==> config.mk <==
export PLATFORM = ihp-sg13g2
export DESIGN_NAME = cmd_packet_fifo
export DESIGN_NICKNAME = d
export VERILOG_FILES = /design/src/rtl/cmd_packet_fifo.sv
export SDC_FILE = /design/constraint.sdc
export NUM_CORES = 1
export LEC_CHECK = 0
export BUFFER_PORTS_ARGS = -buffer_cell sg13g2_buf_2
export CORE_AREA = 24 24 226 229
export DETAILED_ROUTE_END_ITERATION = 7
export DIE_AREA = 0 0 250 253
export PLACE_DENSITY = 0.43
export SYNTH_ARGS = -nofsm -noshare
export SYNTH_HDL_FRONTEND = slang
export SYNTH_SLANG_ARGS = --single-unit
==> constraint.sdc <==
create_clock -name clk -period 1.55 [get_ports clk]
set_input_delay 0.2325 -clock clk [delete_from_list [all_inputs] [get_ports clk]]
set_output_delay 0.2325 -clock clk [all_outputs]
set_load 0.05 [all_outputs]
==> src/rtl/cmd_packet_fifo.sv <==
// In-order command packet buffer feeding the dataflow decoder: first-word-fall-through head, one push and one pop per cycle.
// Write-to-read latency 1 cycle; writes are refused while full (sticky overflow), and the head is held while fifo_stall is high.
module cmd_packet_fifo #(
    parameter int PACKET_W = 16,
    parameter int DEPTH    = 8,
    parameter int AF_LEVEL = 6,
    localparam int CNT_W   = $clog2(DEPTH + 1),
    localparam int PTR_W   = $clog2(DEPTH)
) (
    input  logic                clk,
    input  logic                reset,
    input  logic                flush,
    input  logic                in_valid,
    input  logic [PACKET_W-1:0] in_packet,
    output logic                in_ready,
    input  logic                fifo_stall,
    output logic                out_valid,
    output logic [PACKET_W-1:0] out_packet,
    output logic [CNT_W-1:0]    count,
    output logic                full,
    output logic                empty,
    output logic                almost_full,
    output logic                overflow
);

    logic [PACKET_W-1:0] mem [DEPTH];
    logic [PTR_W-1:0]    wr_ptr;
    logic [PTR_W-1:0]    rd_ptr;
    logic                clear;
    logic                push;
    logic                pop;
    logic [PTR_W-1:0]    wr_ptr_inc;
    logic [PTR_W-1:0]    rd_ptr_inc;

    // Status is decoded from the registered count only, so no input reaches an output combinationally.
    assign full        = (count == CNT_W'(DEPTH));
    assign empty       = (count == '0);
    assign almost_full = (count >= CNT_W'(AF_LEVEL));
    assign in_ready    = !full;
    assign out_valid   = !empty;
    assign out_packet  = mem[rd_ptr];

    assign clear = reset || flush;
    assign push  = in_valid && in_ready && !clear;
    assign pop   = out_valid && !fifo_stall && !clear;

    // Explicit wrap so non-power-of-two depths work.
    assign wr_ptr_inc = (wr_ptr == PTR_W'(DEPTH - 1)) ? '0 : wr_ptr + 1'b1;
    assign rd_ptr_inc = (rd_ptr == PTR_W'(DEPTH - 1)) ? '0 : rd_ptr + 1'b1;

    always_ff @(posedge clk) begin
        if (clear) begin
            wr_ptr   <= '0;
            rd_ptr   <= '0;
            count    <= '0;
            overflow <= 1'b0;
        end else begin
            if (push) begin
                wr_ptr <= wr_ptr_inc;
            end
            if (pop) begin
                rd_ptr <= rd_ptr_inc;
            end
            count <= count + CNT_W'(push) - CNT_W'(pop);
            if (in_valid && !in_ready) begin
                overflow <= 1'b1;
            end
        end
    end

    // Storage is left uninitialised on reset; only the pointers and count define what is valid.
    always_ff @(posedge clk) begin
        if (push) begin
            mem[wr_ptr] <= in_packet;
        end
    end

endmodule

# Word-level counts from Yosys, hierarchy flattened
# Memory sizes are Yosys's and may differ from the RTL's. A register that Yosys moved wholly into a read port is not among the register bits.
# Cells that the tools add are included.
# word_totals
reg_bits	11
ram_bits	128
input_bits	21
output_inout_bits	26
word_cells	30
n_memories	1
# op_classes
addsub	4
magnitude_cmp	1
n_eq_ne	3
muxes	6
n_reduce_logical	11
# memory_table
memory	depth	width	rd	rd_clocked_by_memory_dff	wr	line_no	rtl
mem	8	16	1	1	1	26	logic [PACKET_W-1:0] mem [DEPTH];
# ops
op	count
3-bit 2-to-1 mux	4
3-bit by 1-bit adder with 3-bit output (second input constant)	2
3-bit == test (second input constant)	2
1-bit logical AND	5
4-bit by 1-bit adder with 4-bit output	1
4-bit == test (second input constant)	1
4-bit by 3-bit >= comparator with 1-bit output (second input constant)	1
1-bit zero test	4
4-bit zero test	1
4-bit by 1-bit subtractor with 4-bit output	1
1-bit 2-to-1 mux	2
1-bit logical OR	1

# Depth between registers and ports, before layout
# Gate-level depths: netlist of run 1.
# depth
depth_word	6
ltp_mapped	8
ltp_nobuf	6

# Least setup slack after synthesis of run 1
# Ideal clock, no wire load.
# synth_timing
path_kind	flip-flop to output port
from	register count[2]
to	output out_valid
t_arrival_ns	1.676
required_ns	1.317
setup_slack_ns	-0.359
path_stages_with_launch	4
n_path_buf	1
path_cell_list	dfrbpq_1 buf_2 nor4_1 inv_1
# synth_between
elab_chain_cells	2
# synth_rtl
item	line_no	rtl
start: declaration	19	output logic [CNT_W-1:0] count,
start signal: assignment	64	count <= count + CNT_W'(push) - CNT_W'(pop);
4-bit zero test	37	assign empty = (count == '0);
net empty	21	output logic empty,
1-bit zero test	40	assign out_valid = !empty;
end: declaration	17	output logic out_valid,
# The timed path passes the listed nets, and every way through them passes these cells.

==> summary.txt, run 1 <==
Timing
  – Setup violators final: 0
  – Fin Setup TNS: 0 ns
  – Final period util: 95.66%
  – Unrepaired setup endpoints after global routing: true
  – Max-fanout violation count: 1
  – Hold WS: about 0.12 ns
  – Rel. slew slack: 88.29%
  – Final Hold Fails: 0
  – Slew @ Worst Pin: ~0.29 ns
  – Layout Skew: a little under 0.004 ns
  – Fin crit period: roughly 1.5 ns
  – Fmax: around 670 MHz
  – Final Max Tran Viols: 0

Cells and area
  – # fillers: 2,449
  – Sequential Area: between 6000 and 7000 sq um
  – Design Area, Final: 15,260 sq um
  – Layout net count: slightly below 700
  – Antenna diodes: 0
  – Share of cells above drive strength 1: 19.71%
  – Area grow syn2layout: 26.92%
  – Final core occ: ~38%
  – Multi-input logic area: about 4500 sq um

Logic synthesis
  – Sequential share of the synthesized area: 57.86%
  – Netlist cell types: 28
  – Mapped Area: 12,020 sq um
  – Top cells by area, synth: dfrbpq_1, mux2_1, mux4_1, buf_1, buf_8
  – Gate Count Post-Synth: between 400 and 500
  – Dominant cell type by area after synthesis: dfrbpq_1
  – Most frequent cell after synthesis: mux2_1
  – Synth top cells by count: mux2_1, dfrbpq_1, mux4_1
  – Mean Syn Cell Area: approximately 27 sq um
  – Top_reg_cell synth: dfrbpq_1
  – #FFs+latches synth: between 100 and 150
  – Post-synth top area share: 57.86%
  – Ys Warns: 1

Detailed routing
  – Metal4 routed WL: approximately 27 microns
  – Antenna-violating nets left: 0
  – Final wirelength: about 22,000 microns
  – Number of DRC markers in iteration 0: between 100 and 150
  – WL Metal2: between 10,000 and 15,000 microns
  – Via/cell ratio: 5.463
  – Pre-antenna DRT Iters: 4
  – Detail Route Metal3 WL: 10,150 microns
  – Wirelength per Cell: 31.80 microns
  – DRC violations left: 0
  – Via count: about 3,700

Power and ir drop
  – Pwr dens: 666.4 nW/um^2
  – Lkg Pwr: between 1500 and 2000 nW
  – Max IR drop VDD: between 8 and 9 mV
  – Total power: 10.17 mW

Clock network
  – Cell chosen for the clock root: buf_8
  – Cts hold-fix bufs: 0
  – H-tree depth: 5
  – Clock insertion delay at the later pin of the skew report: approximately 0.36 ns
  – Clk sinks: about 140
  – Clk buf depth: 3
  – Total CTS buffers: 49
  – CTS clock-pin slew for the worst setup and hold paths: 0.02 ns
  – CTS tree: built

Floorplan
  – Die height: 253 microns
  – Tap cells: 0
  – Die Wd: ~250 microns
  – Core Region: 40,390 sq um
  – Initial Util: a little under 30%
  – Rows: 53
  – Die area: 63,250 sq um
  – Top Ports: 47

Setup path
  – CP endpoint kind: output pin
  – Max FO, Critical Path: 8
  – CP Data Arrival Time: roughly 1.3 ns
  – Crit path required time: about 1.3 ns
  – WS Path Type: flip-flop to output pin
  – Worst Setup Start Kind: flip-flop

Placed design
  – Dpl hpwl: ~16,000 microns
  – Placer Congestion: around 0.49
  – Placed inst area: ~13,000 sq um
  – PortBufs: 46

Global route
  – Metal3 Usage GRT: roughly 8.2%
  – Initial antenna violation count: 0
  – First-pass GRT wire length: ~33,000 microns
  – Metal2 GRT Util: roughly 11%
  – Largest net degree at the start of global routing: 17
  – Metal4 Use GR: 0%
  – Total gr overflow: 0
  – GR peak layer: Metal2
  – Number of global-route vias before repair: 4,335
  – GRT Overall Usage: between 4 and 5%

Run
  – Max-cap violation count: 0

Worst hold path
  – HP Class: input port to flip-flop

Outcome
  – Status: finished with violations
  – Failing checks: max-fanout violations
-- critical path, cell delays in order (launching register included) --
cell	delay, ns
dfrbpq_2	0.26
buf_2	0.16
mux4_1	0.15
mux2_1	0.15
buf_2	0.16
-- placed cells by master (no fill, tap or decap), drive strengths merged, types with 3 or more instances in the layout --
master,n
a21oi,3
buf,142
dfrbpq,142
inv,18
mux2,148
mux4,32
nand2,7
nand3,6
nand4,4
nor2,17
nor3,3
tiehi,142
xor2,7
-- repair_timing --
| action | in CTS | in global routing |
|---|---|---|
| setup endpoints to repair | 16 | 13 |
| setup buffers | 0 | 2 |
| pin swaps | 0 | 0 |
| gates resized for setup | 24 | 9 |
-- power breakdown --
part	total (mW)	internal [mW]	switching, mW
logic	0.574	0.268	0.306
registers	5.18	5.14	0.0444
clock network	4.41	3.08	1.33
-- final timing paths --
path / slack (ns) / end / cells after the start / start
min: 0.12 / mem[1][5] / 2 / in_packet[5]
max: 0.07 / out_packet[12] / 4 / flip-flop
max reg2reg: 0.25 / mem[7][9] / 7 / count[1]
min reg2reg: 0.29 / overflow / 2 / overflow
-- state kept, by name (all words and copies together) (netlist names), named ones only --
name and count:
count 4, mem 128, overflow 1, rd_ptr 3, wr_ptr 3
-- routing by layer --
metal / vias to the layer above / share of wire, %
Metal5: - / 0
Metal4: 0 / 0.12
Metal3: 8 / 47
Metal2: 1667 / 53
Metal1: 2067 / -
-- cell type report --
| class | instances | area share (%) |
|---|---|---|
| Tie cell | 142 | 6.754 |
| Sequential cell | 142 | 45.62 |
| Clock buffer | 49 | 9.857 |
| Clock inverter | 14 | 0.4994 |
| Multi-Input combinational cell | 241 | 29.52 |
| Inverter | 4 | 0.1427 |
| Timing Repair Buffer | 93 | 7.598 |
-- kinds of logic after synthesis --
family / Yosys count / synth area share [%]
AOI/OAI and AO/OA: 6 / 0.5282
and+or+nand+nor: 46 / 3.275
DFF: 142 / 57.86
buffers and inverters: 54 / 4.709
other: 1 / 0.06037
muxes: 180 / 32.48
xor gates and xnor gates: 9 / 1.087
-- per-stage QoR --
step	std cells	worst slack (ns)
after floorplan	579	0.05220
after global placement	620	0.08107
after detailed placement	620	0.07072
after CTS	683	0.003427
after global routing	685	-0.05406
final	685	0.06728
Note: power is estimated with default switching activity, not from simulation.
==> run 2: changes to the inputs <==
CORE_AREA = 24 24 168 171   (was 24 24 226 229)
DIE_AREA = 0 0 192 195   (was 0 0 250 253)
MAX_ROUTING_LAYER = Metal4   (was not set)
PLACE_DENSITY = 0.78   (was 0.43)
==> summary.txt, run 2 (synthesis results as in run 1) <==
Setup path
  – Worst Setup Start Kind: flip-flop
  – WS Path Type: flip-flop to output pin
  – R2R depth: 6 (-1)
  – CP endpoint kind: output pin
  – Cell mode on critical path: buf_8
  – Worst path cell trace: buf_8 > buf_8 > mux4_1 > mux2_1 > buf_2
  – Max FO, Critical Path: 7 (-1)
  – Crit path required time: 1.32 ns (about the same)
  – Critical-path top delay cell: mux4_1
  – CP Data Arrival Time: 1.27 ns (+0.02 ns)
  – Largest stage delay on the critical path: 0.23 ns (-0.03 ns)

Timing
  – Setup violators final: 0 (unchanged)
  – Fin Setup TNS: 0 ns (unchanged)
  – Final Max Tran Viols: 0 (unchanged)
  – Layout Skew: 0.01310 ns (+0.009218 ns)
  – Slew @ Worst Pin: 0.3112 ns (+0.01759 ns)
  – Max-fanout violation count: 1 (unchanged)
  – Fmax: 667.5 MHz (-1.0%)
  – Hold WS: 0.1051 ns (-0.01604 ns)
  – Final period util: 96.65% (+0.99 points)
  – Rel. slew slack: 87.59% (-0.70 points)
  – Final Hold Fails: 0 (unchanged)
  – Unrepaired setup endpoints after global routing: false
  – Fin crit period: 1.498 ns (+0.01532 ns)

Floorplan
  – Rows: 38 (-28%)
  – Core Region: 20,680 sq um (-49%)
  – Tap cells: 0 (unchanged)
  – Initial Util: 58.12% (+28 points)
  – Die height: 195 microns (-23%)
  – Die area: 37,440 sq um (-41%)
  – Top Ports: 47 (unchanged)
  – Die Wd: 192 microns (-23%)

Placed design
  – Dpl hpwl: 13,940 microns (-11%)
  – PortBufs: 46 (unchanged)
  – Placer Congestion: 0.6340 (+29%)

Cells and area
  – Share of cells above drive strength 1: 17.21% (-2.5 points)
  – Layout net count: 689 (-0.72%)
  – Area grow syn2layout: 24.77%
  – Top reg by flops: mem
  – Largest registers: mem x128, count x4
  – Most frequent cells in the layout: mux2_1, tiehi, dfrbpq_1, buf_2, buf_8
  – Most common cell after layout, fill and taps aside: mux2_1
  – Antenna diodes: 0 (unchanged)
  – Max FFs per register: 128 (unchanged)

Clock network
  – CTS clock-pin slew for the worst setup and hold paths: 0.03 ns (about the same)
  – Clk buf depth: 3 (unchanged)
  – Clock insertion delay at the later pin of the skew report: 0.37 ns (about the same)
  – Total CTS buffers: 49 (unchanged)
  – CTS tree: built
  – H-tree depth: 5 (unchanged)
  – Cell chosen for the clock root: buf_8
  – Clk sinks: 142 (unchanged)

Detailed routing
  – DRC violations left: 0 (unchanged)
  – Pre-antenna DRT Iters: 4 (unchanged)
  – Number of DRC markers in iteration 0: 133 (-8.3%)
  – Final wirelength: 20,110 microns (-7.7%)
  – Antenna-violating nets left: 0 (unchanged)
  – Via count: 3,879 (+3.7%)
  – Wirelength per Cell: 29.58 microns (-7.0%)
  – Via/cell ratio: 5.704 (+4.4%)

Global route
  – GRT Overall Usage: 10.28% (+5.5 points)
  – Number of global-route vias before repair: 4,372 (+0.85%)
  – Largest net degree at the start of global routing: 17 (unchanged)
  – Total gr overflow: 0 (unchanged)
  – First-pass GRT wire length: 31,600 microns (-4.4%)
  – Initial antenna violation count: 0 (unchanged)

Power and ir drop
  – Pwr dens: 674.4 nW/um^2 (+1.2%)
  – Lkg Pwr: 478.9 nW (-71%)
  – Max IR drop VDD: 7.605 mV (-14%)

Worst hold path
  – HP Class: input port to flip-flop
  – Hold Crit Depth: 3 (+1)

Outcome
  – Status: finished with violations
  – Failing checks: max-fanout violations

Run
  – Max-cap violation count: 0 (unchanged)
[run 2: path summary, 6_finish.rpt]
kind,start,end,slack (ns)
max,flip-flop,out_packet[11],0.05
min,in_valid,overflow,0.11
max reg2reg,count[0],mem[1][1],0.16
min reg2reg,overflow,overflow,0.29
[run 2: metal layers]
metal | wire [microns] | track usage (%) | vias to the layer above
Metal1 | - | - | 2056
Metal3 | 8823 | 11.89 | 47
Metal5 | 0 | - | -
Metal4 | 263 | 0.2107 | 0
Metal2 | 11030 | 18.31 | 1776
[run 2: repair_timing]
| action | CTS | global route |
|---|---|---|
| gates resized for setup | 14 | 3 |
| hold buffers | 0 | 0 |
| setup buffers | 2 | 0 |
| pin swaps | 0 | 0 |
| endpoints found under the setup margin | 16 | 6 |
[run 2: layout make-up]
cell class,count,area (sq um)
clock buffers,49,1504
clock inverters,14,76.20
fillers,802,5685
inverters,4,21.77
multi-input cells,241,4503
flip-flops and latches,142,6960
tie cells,142,1031
repair buffers,88,903.6
[run 2: worst max-delay path: cells and delay by family (launching register included)]
family                 cells  cell delay (ns)
multiplexers               2             0.36
flip-flops                 1             0.20
buffers and inverters      3             0.35
[run 2: metrics by stage]
step           util (%)  power (mW)  instances  setup WS [ns]  cell area [sq um]
5_1_grt           72.52       10.39        680       0.004047              15000
6_report          72.52       10.12        680        0.05196              15000
3_5_place_dp      64.09       5.753        615         0.1265              13260
2_1_floorplan         -       5.616        579        0.05220              13060
4_1_cts           72.44       10.15        680       0.002080              14980
3_3_place_gp      64.09       5.740        615         0.1218              13260
[run 2: power by group]
part / switching, mW / internal, mW / total (mW)
registers: 0.0485 / 5.14 / 5.18
clock network: 1.31 / 3.08 / 4.39
logic: 0.304 / 0.233 / 0.537
total: 1.66 / 8.45 / 10.1
==> run 3: changes to the inputs <==
GPL_TIMING_DRIVEN = 0   (was not set)
==> summary.txt, run 3 (synthesis results as in run 1) <==
Outcome
  – Status: finished with violations
  – Failing checks: max-fanout violations

Cells and area
  – Most common cell after layout, fill and taps aside: mux2_1
  – Antenna diodes: 0 (unchanged)
  – # fillers: 759 (-5.4%)
  – Most frequent cells in the layout: mux2_1, tiehi, dfrbpq_1, buf_8, buf_1
  – Design Area, Final: 15,730 sq um (+4.9%)
  – Area grow syn2layout: 30.88%
  – Max FFs per register: 128 (unchanged)
  – Top reg by flops: mem
  – Share of cells above drive strength 1: 19.33% (+2.1 points)
  – Layout net count: 723 (+4.9%)
  – Largest registers: mem x128, count x4

Power and ir drop
  – Pwr dens: 646.8 nW/um^2 (-4.1%)
  – Lkg Pwr: 452.5 nW (-5.5%)
  – Max IR drop VDD: 7.757 mV (+2.0%)

Setup path
  – Max FO, Critical Path: 8 (+1)
  – Setup slack, reg-to-reg: 0.09 ns (-0.07 ns)
  – CP endpoint kind: output pin
  – Cell mode on critical path: buf_8
  – CP Data Arrival Time: 1.28 ns (about the same)
  – Worst path cell trace: buf_8 > buf_16 > mux4_1 > mux2_1 > buf_8
  – CP top delay family: multiplexers
  – Worst Setup Start Kind: flip-flop
  – Worst Path Buf+Inv: 3 (unchanged)
  – Crit path required time: 1.32 ns (about the same)
  – WS Path Type: flip-flop to output pin
  – Critical-path top delay cell: mux4_1
  – Largest stage delay on the critical path: 0.24 ns (about the same)

Detailed routing
  – Via count: 4,086 (+5.3%)
  – Via/cell ratio: 5.723 (+0.32%)
  – Antenna-violating nets left: 0 (unchanged)
  – DRC violations left: 0 (unchanged)
  – Final wirelength: 21,590 microns (+7.4%)
  – Metal4 routed WL: 401 microns (+52%)
  – Uppermost layer routed: Metal4
  – Number of DRC markers in iteration 0: 159 (+20%)
  – Wirelength per Cell: 30.24 microns (+2.3%)
  – WL Metal2: 11,780 microns (+6.8%)
  – Detail Route Metal3 WL: 9416 microns (+6.7%)
  – Pre-antenna DRT Iters: 4 (unchanged)

Timing
  – Slew @ Worst Pin: 0.2047 ns (-0.1065 ns)
  – Fmax: 661.1 MHz (-0.96%)
  – Final period util: 97.59% (+0.94 points)
  – Max-fanout violation count: 1 (unchanged)
  – Setup violators final: 0 (unchanged)
  – Layout Skew: 0.007213 ns (-0.005890 ns)
  – Fin Setup TNS: 0 ns (unchanged)
  – Fin crit period: 1.513 ns (+0.01453 ns)
  – Rel. slew slack: 91.84% (+4.2 points)
  – Unrepaired setup endpoints after global routing: true
  – Final Hold Fails: 0 (unchanged)
  – Final Max Tran Viols: 0 (unchanged)

Floorplan
  – Tap cells: 0 (unchanged)
  – Die height: 195 microns (unchanged)
  – Core Region: 20,680 sq um (unchanged)
  – Top Ports: 47 (unchanged)
  – Rows: 38 (unchanged)
  – Initial Util: 58.12% (unchanged)
  – Die Wd: 192 microns (unchanged)
  – Die area: 37,440 sq um (unchanged)

Placed design
  – Placer Congestion: 0.6371 (+0.49%)
  – Dpl hpwl: 14,860 microns (+6.6%)
  – PortBufs: 29 (-37%)
  – Placed inst area: 13,450 sq um (+1.5%)

Clock network
  – Cts hold-fix bufs: 0 (unchanged)
  – Cell chosen for the clock root: buf_8
  – Clock insertion delay at the later pin of the skew report: 0.37 ns (about the same)
  – Clk sinks: 142 (unchanged)
  – CTS clock-pin slew for the worst setup and hold paths: 0.02 ns (about the same)
  – CTS tree: built
  – Clk buf depth: 3 (unchanged)
  – H-tree depth: 5 (unchanged)
  – Total CTS buffers: 49 (unchanged)

Global route
  – Number of global-route vias before repair: 4,449 (+1.8%)
  – Total gr overflow: 0 (unchanged)
  – First-pass GRT wire length: 33,010 microns (+4.5%)
  – Largest net degree at the start of global routing: 17 (unchanged)
  – GRT Overall Usage: 10.87% (+0.59 points)
  – Initial antenna violation count: 0 (unchanged)

Worst hold path
  – HP Class: input port to flip-flop

Run
  – Max-cap violation count: 0 (unchanged)
[run 3: worst reg2reg max path, delay by kind of cell (launching register included)]
kind,cells,stage delay [ns]
buffers and inverters,5,0.56
AND/OR/NAND/NOR,3,0.33
flip-flops,1,0.18
multiplexers,1,0.16
AO/OA/AOI/OAI,1,0.10
[run 3: worst paths after layout]
path,depth (start not counted),to,startpoint
worst max-delay path,5,out_packet[1],flip-flop
worst min-delay path,4,wr_ptr[2],in_valid
worst max register to register,10,mem[1][11],count[1]
worst min register to register,2,overflow,overflow
[run 3: repair_timing]
item	CTS	global route
pin swaps	0	1
resized for setup	64	21
endpoints found under the setup margin	80	80
setup buffers	4	24
[run 3: area by class of cell]
cell class              count  area [sq um]  share of cell area, %
flip-flops and latches    142          6962                  44.25
multi-input cells         241          4518                  28.71
clock buffers              49          1504                  9.560
tie cells                 142          1031                  6.550
repair buffers             75         988.8                  6.285
plain buffers              47         633.2                  4.024
clock inverters            14         76.20                 0.4843
inverters                   4         21.77                 0.1384
[run 3: where the power goes]
group          switching, mW  total (mW)  internal, mW
clock                   1.32        4.40          3.08
sequential            0.0468        5.18          5.14
combinational          0.311       0.591         0.280
total                   1.68        10.2          8.50
[run 3: routing by layer]
metal	global-route usage, %	vias to the layer above
Metal1	-	2126
Metal3	12.39	53
Metal2	19.62	1907
Metal4	0.1990	0
Metal5	-	-
[run 3: metrics by stage]
step           power, mW  utilization [%]  std cells  setup slack, ns  hold slack, ns
3_5_place_dp       5.749            65.03        626          -0.2669          0.2766
4_1_cts            10.18            74.39        690         0.001686         0.09945
5_1_grt            10.44            76.07        714         -0.03586          0.1099
3_3_place_gp       5.733            64.39        608          0.07604          0.2760
2_1_floorplan      5.616                -        579          0.05220          0.2985
6_report           10.18            76.07        714          0.03743          0.1145
